### config.mk
export PLATFORM = ihp-sg13g2
export DESIGN_NAME = boot_uart_ctrl
export DESIGN_NICKNAME = d
export VERILOG_FILES = /design/src/rtl/boot_uart_ctrl.sv
export SDC_FILE = /design/constraint.sdc
export NUM_CORES = 1
export LEC_CHECK = 0
export ABC_AREA = 1
export BUFFER_PORTS_ARGS = -buffer_cell sg13g2_buf_2
export CORE_MARGIN = 35
export CORE_UTILIZATION = 35
export CTS_CLUSTER_SIZE = 4
export DETAILED_ROUTE_END_ITERATION = 8
export HOLD_SLACK_MARGIN = 0.08
export PLACE_DENSITY = 0.55
export SLEW_MARGIN = 20
export SYNTH_ARGS = -nofsm -noshare
export SYNTH_HDL_FRONTEND = slang
export SYNTH_SLANG_ARGS = --single-unit
### constraint.sdc
create_clock -name clk -period 3.4 [get_ports clk]
set_input_delay 0 -clock clk [delete_from_list [all_inputs] [get_ports clk]]
set_output_delay 0 -clock clk [all_outputs]
set_load 0.01 [all_outputs]
### src/rtl/boot_uart_ctrl.sv
// boot_uart_ctrl: bootloader command sequencer between a byte UART and the SoC memories.
// Assembles little-endian words from RX bytes and decodes a {rw, addr[14:0], ndata[15:0]}
// header. Write commands stream payload words into IMEM; read commands serialise DMEM
// words to TX. cpu_hold keeps the core off the memories while a command is active.
// Optional feature macro: BOOT_ACK_EN -- after a write command, send back the 32-bit
// wrapping sum of its payload words, LSB first.
module boot_uart_ctrl #(
  parameter int unsigned CLK_FREQ       = 50_000_000,
  parameter int unsigned IMEM_AW        = 10,
  parameter int unsigned DMEM_AW        = 10,
  parameter int unsigned TIMEOUT_CYCLES = CLK_FREQ / 100
) (
  input  logic               clk,
  input  logic               rst_n,
  input  logic [7:0]         rx_data,
  input  logic               rx_valid,
  output logic [7:0]         tx_data,
  output logic               tx_valid,
  input  logic               tx_ready,
  output logic               imem_we,
  output logic [IMEM_AW-1:0] imem_addr,
  output logic [31:0]        imem_wdata,
  output logic               dmem_re,
  output logic [DMEM_AW-1:0] dmem_addr,
  input  logic [31:0]        dmem_rdata,
  output logic               cpu_hold,
  output logic               timeout_err
);

  localparam int unsigned TO_W = (TIMEOUT_CYCLES > 1) ? $clog2(TIMEOUT_CYCLES) : 1;
  localparam logic [TO_W-1:0] TO_LAST = TO_W'(TIMEOUT_CYCLES - 1);

  typedef enum logic [2:0] {
    S_HDR, S_WR, S_RD_REQ, S_RD_WAIT, S_RD_SEND, S_ACK
  } state_e;

  state_e            state_q, state_d;
  logic [1:0]        byte_cnt_q, byte_cnt_d;
  logic [23:0]       word_q, word_d;        // bytes 0..2 of the word being assembled
  logic [14:0]       cur_addr_q, cur_addr_d;
  logic [15:0]       rem_q, rem_d;          // words still to transfer
  logic [31:0]       shift_q, shift_d;      // outgoing TX word, byte 0 in [7:0]
  logic [1:0]        tx_cnt_q, tx_cnt_d;
  logic [TO_W-1:0]   to_cnt_q, to_cnt_d;
  logic              timeout_q, timeout_d;
  logic              cpu_hold_q, cpu_hold_d;
`ifdef BOOT_ACK_EN
  logic [31:0]       sum_q, sum_d;
`endif

  logic        rx_phase;
  logic        rx_take;
  logic        word_done;
  logic        tx_fire;
  logic [31:0] full_word;

  // Byte intake happens only in the header and write phases; other RX bytes are dropped.
  assign rx_phase  = (state_q == S_HDR) || (state_q == S_WR);
  assign rx_take   = rx_valid && rx_phase;
  assign word_done = rx_take && (byte_cnt_q == 2'd3);
  assign full_word = {rx_data, word_q};
  assign tx_valid  = (state_q == S_RD_SEND) || (state_q == S_ACK);
  assign tx_fire   = tx_valid && tx_ready;
  assign tx_data   = shift_q[7:0];

  // The IMEM write fires in the very cycle the 4th byte strobes, so it is decoded from
  // the live RX byte rather than registered.
  assign imem_we    = (state_q == S_WR) && word_done;
  assign imem_addr  = cur_addr_q[IMEM_AW-1:0];
  assign imem_wdata = imem_we ? full_word : 32'h0;

  assign dmem_re     = (state_q == S_RD_REQ);
  assign dmem_addr   = cur_addr_q[DMEM_AW-1:0];
  assign cpu_hold    = cpu_hold_q;
  assign timeout_err = timeout_q;

  // Next-state logic: word assembly, command sequencing, TX serialisation and timeout.
  always_comb begin
    // NOTE: every _d gets a default first so no path through this block infers a latch.
    state_d    = state_q;
    byte_cnt_d = byte_cnt_q;
    word_d     = word_q;
    cur_addr_d = cur_addr_q;
    rem_d      = rem_q;
    shift_d    = shift_q;
    tx_cnt_d   = tx_cnt_q;
    to_cnt_d   = to_cnt_q;
    timeout_d  = 1'b0;
`ifdef BOOT_ACK_EN
    sum_d      = sum_q;
`endif

    if (rx_take) begin
      byte_cnt_d = byte_cnt_q + 2'd1;
      case (byte_cnt_q)
        2'd0:    word_d[7:0]   = rx_data;
        2'd1:    word_d[15:8]  = rx_data;
        2'd2:    word_d[23:16] = rx_data;
        default: ;
      endcase
    end

    case (state_q)
      S_HDR: begin
        if (word_done && (full_word[15:0] != 16'h0)) begin
          rem_d      = full_word[15:0];
          cur_addr_d = full_word[30:16];
          state_d    = full_word[31] ? S_WR : S_RD_REQ;
`ifdef BOOT_ACK_EN
          sum_d      = 32'h0;
`endif
        end
      end
      S_WR: begin
        if (word_done) begin
          cur_addr_d = cur_addr_q + 15'd1;
          rem_d      = rem_q - 16'd1;
`ifdef BOOT_ACK_EN
          sum_d      = sum_q + full_word;
          if (rem_q == 16'd1) begin
            shift_d  = sum_q + full_word;
            tx_cnt_d = 2'd0;
            state_d  = S_ACK;
          end
`else
          if (rem_q == 16'd1) state_d = S_HDR;
`endif
        end
      end
      S_RD_REQ: state_d = S_RD_WAIT;
      S_RD_WAIT: begin
        shift_d  = dmem_rdata;
        tx_cnt_d = 2'd0;
        state_d  = S_RD_SEND;
      end
      S_RD_SEND: begin
        if (tx_fire) begin
          shift_d  = {8'h00, shift_q[31:8]};
          tx_cnt_d = tx_cnt_q + 2'd1;
          if (tx_cnt_q == 2'd3) begin
            cur_addr_d = cur_addr_q + 15'd1;
            rem_d      = rem_q - 16'd1;
            state_d    = (rem_q == 16'd1) ? S_HDR : S_RD_REQ;
          end
        end
      end
      S_ACK: begin
        if (tx_fire) begin
          shift_d  = {8'h00, shift_q[31:8]};
          tx_cnt_d = tx_cnt_q + 2'd1;
          if (tx_cnt_q == 2'd3) state_d = S_HDR;
        end
      end
      default: state_d = S_HDR;
    endcase

    // Inter-byte timeout only runs while a word is partially assembled.
    if (rx_valid) begin
      to_cnt_d = '0;
    end else if (rx_phase && (byte_cnt_q != 2'd0)) begin
      if (to_cnt_q == TO_LAST) begin
        to_cnt_d   = '0;
        byte_cnt_d = 2'd0;
        word_d     = 24'h0;
        rem_d      = 16'h0;
        timeout_d  = 1'b1;
        state_d    = S_HDR;
      end else begin
        to_cnt_d = to_cnt_q + TO_W'(1);
      end
    end else begin
      to_cnt_d = '0;
    end

    cpu_hold_d = (state_d != S_HDR) || (byte_cnt_d != 2'd0);
  end

  // State register; reset aborts any command in flight.
  always_ff @(posedge clk or negedge rst_n) begin
    if (!rst_n) begin
      state_q    <= S_HDR;
      byte_cnt_q <= 2'd0;
      word_q     <= 24'h0;
      cur_addr_q <= 15'h0;
      rem_q      <= 16'h0;
      shift_q    <= 32'h0;
      tx_cnt_q   <= 2'd0;
      to_cnt_q   <= '0;
      timeout_q  <= 1'b0;
      cpu_hold_q <= 1'b0;
`ifdef BOOT_ACK_EN
      sum_q      <= 32'h0;
`endif
    end else begin
      // NOTE: non-blocking assignments so every flop samples the pre-edge values.
      state_q    <= state_d;
      byte_cnt_q <= byte_cnt_d;
      word_q     <= word_d;
      cur_addr_q <= cur_addr_d;
      rem_q      <= rem_d;
      shift_q    <= shift_d;
      tx_cnt_q   <= tx_cnt_d;
      to_cnt_q   <= to_cnt_d;
      timeout_q  <= timeout_d;
      cpu_hold_q <= cpu_hold_d;
`ifdef BOOT_ACK_EN
      sum_q      <= sum_d;
`endif
    end
  end

endmodule
==> metrics, run 1 <==
worst slew pin tran=0.2640 ns; clock group share of total power=0.211; routability cong.=0.5488; filler instances=1,721; Tap Count=0; total grt overflow=0; Vias=5,173; Post-Syn Nets=756; Cell variety after synth=28; Final #Nets=936; Simple-Gate Fraction of Synth Area=0.2379; diodes inserted=0; crit path capture type=flop; Min Hold Slack=0.2581 ns; DRC Markers=0; VDD IR max=3837 uV; CP Depth=15; post-route ant nets=0; Ys Warns=1; CTS HTree Levels=4; synth top area cells=dfrbpq_1 (53%), nor2_1 (9.0%), inv_1 (5.8%); Synth Register Bits=110; initial core utilization=0.3591; clock-pin slew on the worst setup and hold paths=0.03 ns; PortBufs=108; DP Cell Count=830; Clock Path Buffers=2; crit-path cells=nor2_1, inv_2, nor2b_2, nand2_1, nor2_1, inv_1, nor3_1, nand2_2, a22oi_1, nand2_1, buf_1, nor2_2, nand2_1, a22oi_1, a21oi_1; area share of the largest cell type after synthesis=0.5296; proportion of synthesized area in mux cells=0; Metal3 routed WL=11,460 um; # IOs=109; CTS Root Cell=buf_8; sequential fraction of design power=0.516; relative slew slack=0.8947; Routed WL per cell=26.20 um; initial antenna violation count=0; fin. max-slew vios=0; row count=44; slowest CP cell=buf_1; Switching Share=0.2762; pin count of the biggest net entering global routing=17; fin crit period=1.906 ns; vias in the first global route=5,389; Bufs and invs on worst path=3; non-filler instance count after layout=892; Die X=240.5 um; core area=28,340 um2; CTS Buf Count=17; pins over their fanout limit=1; Cells after Synth=712; Setup-failing EPs final=0; post-synthesis xor/xnor area fraction=0.001426; Net Sw Power=1.394 mW; Max Freq=0.5246 GHz; Hold Path Class=in2reg; DRT Pass-1 Iters=4; area of the multi-input gates=3818 um2; layout cell share with drive strength beyond 1=0.1536; die height=240.5 um; slowest stage delay, CP=0.21 ns; DR WL Metal4=330 um; reg2reg path depth=15; Crit path top cell by count=nand2_1; Int Pwr=3.653 mW; Sink Count=110; Crit Path Class=reg2reg; most common cell in the netlist=nor2_1; startpoint types=flop; MaxCap Viol Count=0; postcts setup bufs=0; Final Hold Fails=0; leakage=1055 nW; CP arrival=2.08 ns; Layout area overhead=24.59%; Top delay family on crit path=simple AND/OR/NAND/NOR gates; largest family of logic cells by synthesized area=simple AND/OR/NAND/NOR gates; Syn Area/Cell=14.29 um2; commonest cells in the netlist=nor2_1 (126), dfrbpq_1 (110), inv_1 (108); Compound-Gate Fraction of Synth Area=0.1358; skew final=0.003828 ns; Synth Flop Type=dfrbpq_1; wl on Metal2=11,590 um; half-perimeter wire length after placement=18,860 um; WHS Path Cells=4; Vias per Instance=5.799; failing checks=fanout limit; TritonCTS clock tree=done; global-route wire length before repair=35,650 um; fin crit share=0.5607; Yosys top cell by area=dfrbpq_1; Register Area=5389 um2; worst-path fanout max=8; RSZ-0062 raised after global routing=no; Routed WL=23,370 um; Setup TNS Final=0 ns; worst skew pair latency=0.30 ns; post-synthesis cell area=10,180 um2; Power Dens Cells=398.2 nW/um2; status=complete, but fails checks; Comb power frac=0.272; Worst EP required=3.57 ns; DR iter-0 viols=205; die area=57,850 um2; Seq/Total Area, Yosys=0.5296; GR Util All Layers=0.05309
[logic make-up after synthesis]
group / after synthesis
compound gates: 145
xor+xnor: 1
buf+inv: 157
flops: 110
simple gates: 299
[routing by layer]
layer   part of all wire  track usage  vias up
Metal5                 0            0        -
Metal4             0.014     0.001036        0
Metal2              0.50       0.1193     2367
Metal3              0.49      0.09425       70
Metal1                 -            -     2736
[cell usage in the layout, fill, tap and decap left out, types with 7 or more instances in the layout]
| cell type | n |
|---|---|
| o21ai_1 | 57 |
| nor2b_1 | 15 |
| a21oi_1 | 59 |
| buf_1 | 56 |
| dlygate4sd3_1 | 43 |
| a22oi_1 | 24 |
| buf_2 | 108 |
| nand2b_1 | 7 |
| buf_16 | 16 |
| inv_1 | 110 |
| nand3_1 | 23 |
| nor4_1 | 9 |
| nor3_1 | 31 |
| nand2_1 | 72 |
| nor2_1 | 126 |
| dfrbpq_1 | 110 |
[repair_timing]
item                      CTS  global route
gates resized for setup     0             0
hold buffers               43             0
hold endpoints to repair   76             0
[worst reg2reg max path, delay by kind of cell (launching register included)]
family | cells | stage delay [ns]
DFF | 1 | 0.18
buffers and inverters | 3 | 0.36
AOI/OAI and AO/OA | 3 | 0.23
and+or+nand+nor | 9 | 1.02
[final timing paths]
kind | slack, ns | start | endpoint
max | 1.49 | state_q[1]$_DFF_PN0_ | rem_q[6]$_DFF_PN0_
min | 0.26 | dmem_rdata[26] | shift_q[26]$_DFFE_PN0P_
max reg2reg | 1.49 | state_q[1]$_DFF_PN0_ | rem_q[6]$_DFF_PN0_
min reg2reg | 0.28 | to_cnt_q[0]$_DFF_PN0_ | to_cnt_q[0]$_DFF_PN0_
max in group asynchronous | 2.12 | rst_n | word_q[12]$_DFF_PN0_
min in group asynchronous | 0.32 | rst_n | shift_q[14]$_DFFE_PN0P_
[power by group through the flow]
stage,Clock (mW),Sequential [mW],Combinational (mW)
2_1_floorplan,0,2.56,0.940
3_3_place_gp,0,2.62,1.33
3_5_place_dp,0,2.63,1.36
4_1_cts,1.09,2.61,1.39
5_1_grt,1.13,2.65,1.57
6_report,1.07,2.61,1.37
[through the flow]
step                instance area (um2)  worst slack [ns]  power, mW  utilization
finish                            12680             1.494      5.048       0.4474
global route                      12680             1.250      5.353       0.4474
CTS                               12680             1.515      5.094       0.4474
detailed placement                11220             1.526      3.981       0.3958
global placement                  11220             1.597      3.952       0.3958
floorplan                         10180             1.863      3.501            -
[cell type report]
class | instances | share of cell area
Timing Repair Buffer | 207 | 0.1647
Clock inverter | 2 | 0.0008586
Clock buffer | 17 | 0.05910
Multi-Input combinational cell | 445 | 0.3011
Inverter | 111 | 0.04923
Sequential cell | 110 | 0.4250
[flip-flops by register name, indices dropped and copies added, names as in the netlist]
signal	flops
shift_q	32
word_q	24
to_cnt_q	19
rem_q	16
cur_addr_q	10
state_q	3
byte_cnt_q	2
tx_cnt_q	2
cpu_hold	1
timeout_err	1
Note: power is estimated with default switching activity, not from simulation.
==> run 2: changes to the inputs <==
--- a/config.mk
+++ b/config.mk
@@ -5,7 +5,7 @@
 export SDC_FILE = /design/constraint.sdc
 export NUM_CORES = 1
 export LEC_CHECK = 0
-export ABC_AREA = 1
+export ABC_AREA = 0
 export BUFFER_PORTS_ARGS = -buffer_cell sg13g2_buf_2
 export CORE_MARGIN = 35
 export CORE_UTILIZATION = 35
==> constraint.sdc (replaced) <==
create_clock -name clk -period 1.8 [get_ports clk]
set_input_delay 0 -clock clk [delete_from_list [all_inputs] [get_ports clk]]
set_output_delay 0 -clock clk [all_outputs]
set_load 0.01 [all_outputs]
==> run 2 against run 1 <==
  * The run still ends with fanout limit unresolved
  * Clock power is 90% higher
  * Setup slack worse by 1.3 ns
  * Worst hold slack worse by 0.026 ns
  * Design area is 2.1% higher
  * Critical path depth is 6 lower
  * Largest cell class unchanged
==> metrics, run 2 <==
status=complete, but fails checks; failing checks=fanout limit; Crit Path Class=reg2out; most common cell in the netlist=dfrbpq_1; Hold Path Class=in2reg; Reg with most FFs=shift_q; Max Freq=0.6270 GHz; Vias=5,070; pins over their fanout limit=1; die height=244.1 um; synth top area cells=dfrbpq_1 (51%), and2_1 (4.0%), o21ai_1 (4.0%); commonest cells in the netlist=dfrbpq_1 (110), nor2_1 (54), and2_1 (47), o21ai_1 (47); DRC Markers=0; clock-pin slew on the worst setup and hold paths=0.03 ns; commonest non-fill, non-tap cells in the layout=buf_2 (112), dfrbpq_1 (110), buf_1 (62), nor2_1 (54); Sink Count=110; Tap Count=0; RSZ-0062 raised after global routing=no; die area=59,600 um2; skew final=0.003389 ns; Clock Path Buffers=2; Final WS setup=0.2050 ns; Yosys top cell by area=dfrbpq_1; commonest non-fill, non-tap cell in the layout=buf_2; Seq/Total Area, Yosys=0.5078; Cells after Synth=643; Syn Area/Cell=16.50 um2; leakage=1117 nW; TritonCTS clock tree=done; Vias per Instance=6.206; Worst EP required=1.80 ns; Place WS=0.3047 ns; Routed WL=24,730 um; half-perimeter wire length after placement=19,520 um; worst-path fanout max=8; fin crit period=1.595 ns; relative slew slack=0.8577; Layout area overhead=21.99%; DR iter-0 viols=291; post-synthesis cell area=10,610 um2; VDD IR max=8573 uV; core area=29,560 um2; worst slew pin tran=0.3568 ns; CTS Root Cell=buf_8; MaxCap Viol Count=0; PortBufs=108; Final #Nets=861; Cell variety after synth=37; fin. max-slew vios=0; Final Hold Fails=0; routability cong.=0.5187; initial antenna violation count=0; CTS HTree Levels=4; row count=45; CTS Buf Count=17; area share of the largest cell type after synthesis=0.5078; crit path capture type=output port; filler instances=1,800; Synth Register Bits=110; Power Dens Cells=683.3 nW/um2; diodes inserted=0; vias in the first global route=5,316; initial core utilization=0.3591; Routed WL per cell=30.27 um; global-route wire length before repair=37,940 um; pin count of the biggest net entering global routing=17; startpoint types=flop; layout cell share with drive strength beyond 1=0.1763; Die X=244.1 um; worst skew pair latency=0.30 ns; flip-flop count of the largest register after layout=32; Post-Syn Nets=687; biggest regs=shift_q: 32 flops, word_q: 24 flops, to_cnt_q: 19 flops; Synth Flop Type=dfrbpq_1; fin crit share=0.8861; CP arrival=1.59 ns; Ys Warns=1; # IOs=109; GR Util All Layers=0.05637; DRT Pass-1 Iters=4; Setup TNS Final=0 ns; post-route ant nets=0; total grt overflow=0; Setup-failing EPs final=0
[run 2: changes by cell type after synthesis, moves of 23 or more]
| cell | change |
|---|---|
| mux2_1 | +23 |
| and2_1 | +45 |
| a21oi_1 | -27 |
| nor2_1 | -72 |
| inv_1 | -69 |
| nand2_1 | -26 |
[run 2: stage by stage]
step	instance area [um2]	utilization	cells	total power, mW	hold slack [ns]
5_1_grt	12950	0.4380	817	9.277	0.2178
3_5_place_dp	11480	0.3883	755	6.799	0.1647
6_report	12950	0.4380	817	8.845	0.2321
2_1_floorplan	10610	-	643	6.129	0.07071
4_1_cts	12940	0.4378	817	8.902	0.2104
3_3_place_gp	11480	0.3883	755	6.745	0.1650
[run 2: kinds of logic after synthesis]
family | after synthesis | synth area share
and+or+nand+nor | 256 | 0.2214
AOI/OAI and AO/OA | 130 | 0.1230
DFF | 110 | 0.5078
buffers and inverters | 101 | 0.07643
muxes | 24 | 0.04121
xor gates and xnor gates | 22 | 0.03009
[run 2: worst paths after layout]
| check | start | endpoint | slack [ns] | cells after the start |
|---|---|---|---|---|
| max | state_q[2]$_DFF_PN0_ | imem_wdata[14] | 0.21 | 9 |
| min | dmem_rdata[22] | shift_q[22]$_DFFE_PN0P_ | 0.23 | 4 |
| max reg2reg | state_q[0]$_DFF_PN0_ | cur_addr_q[9]$_DFFE_PN0P_ | 0.24 | 7 |
| min reg2reg | rem_q[7]$_DFF_PN0_ | rem_q[7]$_DFF_PN0_ | 0.29 | 2 |
| max in group asynchronous | rst_n | to_cnt_q[12]$_DFF_PN0_ | 0.92 | 5 |
| min in group asynchronous | rst_n | word_q[2]$_DFF_PN0_ | 0.34 | 2 |
[run 2: layout make-up]
type,count,area [um2],share of cell area
Clock buffer,17,749.3,0.05788
Inverter,39,212.3,0.01640
Sequential cell,110,5389,0.4163
Clock inverter,2,10.89,0.0008409
Multi-Input combinational cell,432,4416,0.3411
Timing Repair Buffer,217,2168,0.1675
[run 2: report_power, final]
group	switching, mW	total (mW)	internal [mW]
clock network	0.695	2.03	1.34
registers	0.506	4.93	4.42
logic	0.911	1.89	0.975
[run 2: timing repair]
item                       in CTS  in global routing
setup endpoints to repair       0                 17
hold endpoints to repair       65                  0
hold buffers                   43                  0
gates resized for setup         0                  2
setup buffers                   0                  0
[run 2: worst max-delay path, stage by stage, from the launching register on]
cell and delay, ns:
dfrbpq_1 0.19, buf_1 0.15, inv_1 0.10, nand3_1 0.10, buf_1 0.12, inv_1 0.08
buf_2 0.14, buf_1 0.16, and2_1 0.14, buf_2 0.09
[run 2: layer usage]
| layer | share of wire | routed length, um | track usage | vias up |
|---|---|---|---|---|
| Metal5 | 0 | 0 | 0 | - |
| Metal4 | 0.025 | 607 | 0.001606 | 0 |
| Metal3 | 0.42 | 10400 | 0.08547 | 118 |
| Metal2 | 0.55 | 13720 | 0.1447 | 2341 |
| Metal1 | - | - | - | 2611 |
==> run 3: changes to the inputs <==
==> constraint.sdc (replaced) <==
create_clock -name clk -period 1.9 [get_ports clk]
set_input_delay 0 -clock clk [delete_from_list [all_inputs] [get_ports clk]]
set_output_delay 0 -clock clk [all_outputs]
set_load 0.01 [all_outputs]
==> run 3 against run 2 <==
  * The flow still finishes with violations (fanout limit)
  * First-iteration DRC count is 22% lower
  * Combinational power fell by 6%
  * Setup slack better by 0.047 ns
  * Total power is 5.7% lower
  * Sequential power down 5.1%
  * Cell count fell by 0.37%
  * Largest power group unchanged
  * Critical path depth decreased by 2
  * Non-clock buffer count fell by 3
  * Clock skew rose by 0.00096 ns
  * Count of clock-buffer cells in the layout is the same
  * Utilization shrank 0.086 points
==> metrics, run 3 (synthesis gave the netlist of run 2 again) <==
DRT Pass-1 Iters=4; Setup TNS Final=0 ns; die area=59,600 um2; filler instances=1,795; CTS Buf Count=17; slowest CP cell=nand3_1; PortBufs=108; CTS Root Cell=buf_8; Reg with most FFs=shift_q; fin. max-slew vios=0; skew final=0.004346 ns; Setup-failing EPs final=0; pin count of the biggest net entering global routing=17; Crit Path Class=reg2out; relative slew slack=0.7920; Final Hold Fails=0; CP arrival=1.65 ns; wl on Metal2=13,020 um; Vias=4,990; Hold Path Class=in2async; commonest non-fill, non-tap cells in the layout=buf_2 (111), dfrbpq_1 (110), buf_1 (60), nor2_1 (54); layout cell share with drive strength beyond 1=0.1757; grt Metal2 use=0.1419; startpoint types=flop; row count=45; Max Freq=0.6070 GHz; worst slew pin tran=0.5216 ns; crit-path cells=buf_1, nor2b_1, nand3_1, inv_2, buf_1, and2_1, buf_2; die height=244.1 um; Register Area=5389 um2; worst skew pair latency=0.30 ns; post-route ant nets=0; flip-flop count of the largest register after layout=32; Sink Count=110; grt Metal3 use=0.08391; TritonCTS clock tree=done; Clock Path Buffers=2; pins over their fanout limit=1; Die X=244.1 um; commonest non-fill, non-tap cell in the layout=buf_2; fin area=12,920 um2; initial antenna violation count=0; failing checks=fanout limit; DR iter-0 viols=228; dpl cell area=11,460 um2; crit path capture type=output port; Layout area overhead=21.75%; Tap Count=0; non-filler instance count after layout=814; Top delay family on crit path=buffers and inverters; Routed WL=24,060 um; DRC Markers=0; Final #Nets=858; postcts setup bufs=0; Metal3 routed WL=10,250 um; Crit path top cell by count=buf_1; Vias per Instance=6.130; core area=29,560 um2; area of the multi-input gates=4413 um2; clock-pin slew on the worst setup and hold paths=0.03 ns; Top Usage Layer GRT=Metal2; biggest regs=shift_q: 32 flops, word_q: 24 flops, to_cnt_q: 19 flops; slowest stage delay, CP=0.25 ns; initial core utilization=0.3591; Power Dens Cells=645.6 nW/um2; RSZ-0062 raised after global routing=no; total grt overflow=0; Metal4 usage=0.0006571; leakage=1118 nW; DP Cell Count=752; global-route wire length before repair=37,140 um; # IOs=109; status=complete, but fails checks; Bufs and invs on worst path=4; VDD IR max=8264 uV; MaxCap Viol Count=0; worst-path fanout max=8; DR WL Metal4=793 um; vias in the first global route=5,268; fin crit period=1.648 ns; diodes inserted=0; Routed WL per cell=29.56 um; half-perimeter wire length after placement=19,130 um; CTS HTree Levels=4; fin crit share=0.8671; GR Util All Layers=0.05509; routability cong.=0.5151; Worst EP required=1.90 ns
[run 3: layout make-up]
cell class / count / share of cell area
inverters: 39 / 0.01657
clock buffers: 17 / 0.05800
repair buffers: 214 / 0.1660
multi-input cells: 432 / 0.3415
clock inverters: 2 / 0.0008426
flip-flops and latches: 110 / 0.4171
[run 3: worst paths after layout]
path	to	cells after the start	startpoint	slack, ns
hold reg to reg	rem_q[7]$_DFF_PN0_	2	rem_q[7]$_DFF_PN0_	0.29
setup reg to reg	word_q[12]$_DFF_PN0_	6	to_cnt_q[10]$_DFF_PN0_	0.26
hold / removal	state_q[2]$_DFF_PN0_	2	rst_n	0.09
setup / recovery	imem_wdata[25]	7	state_q[1]$_DFF_PN0_	0.25
max in group asynchronous	tx_cnt_q[0]$_DFFE_PN0P_	4	rst_n	1.26
min in group clk	shift_q[7]$_DFFE_PN0P_	4	dmem_rdata[7]	0.24
[run 3: what timing repair did]
item | in CTS | in global routing
hold endpoints to repair | 68 | 0
resized for setup | 0 | 1
hold buffers | 43 | 0
endpoints found under the setup margin | 0 | 1
[run 3: where the power goes]
group	internal (mW)	total (mW)	switching, mW
sequential	4.19	4.68	0.489
combinational	0.925	1.77	0.842
clock	1.26	1.89	0.630
total	6.38	8.34	1.96
[run 3: per-stage QoR]
| stage | setup slack [ns] | power [mW] | hold slack [ns] | util |
|---|---|---|---|---|
| floorplan | 0.6500 | 5.806 | 0.07071 | - |
| global placement | 0.3025 | 6.405 | 0.1648 | 0.3876 |
| detailed placement | 0.2577 | 6.436 | 0.1676 | 0.3876 |
| CTS | 0.1807 | 8.419 | 0.08245 | 0.4371 |
| global route | 0.06428 | 8.767 | 0.09095 | 0.4371 |
| finish | 0.2525 | 8.342 | 0.08634 | 0.4371 |
[run 3: metal layers]
layer   vias to the layer above  share of wire
Metal5                        -              0
Metal2                     2266           0.54
Metal3                      118           0.43
Metal1                     2606              -
Metal4                        0          0.033
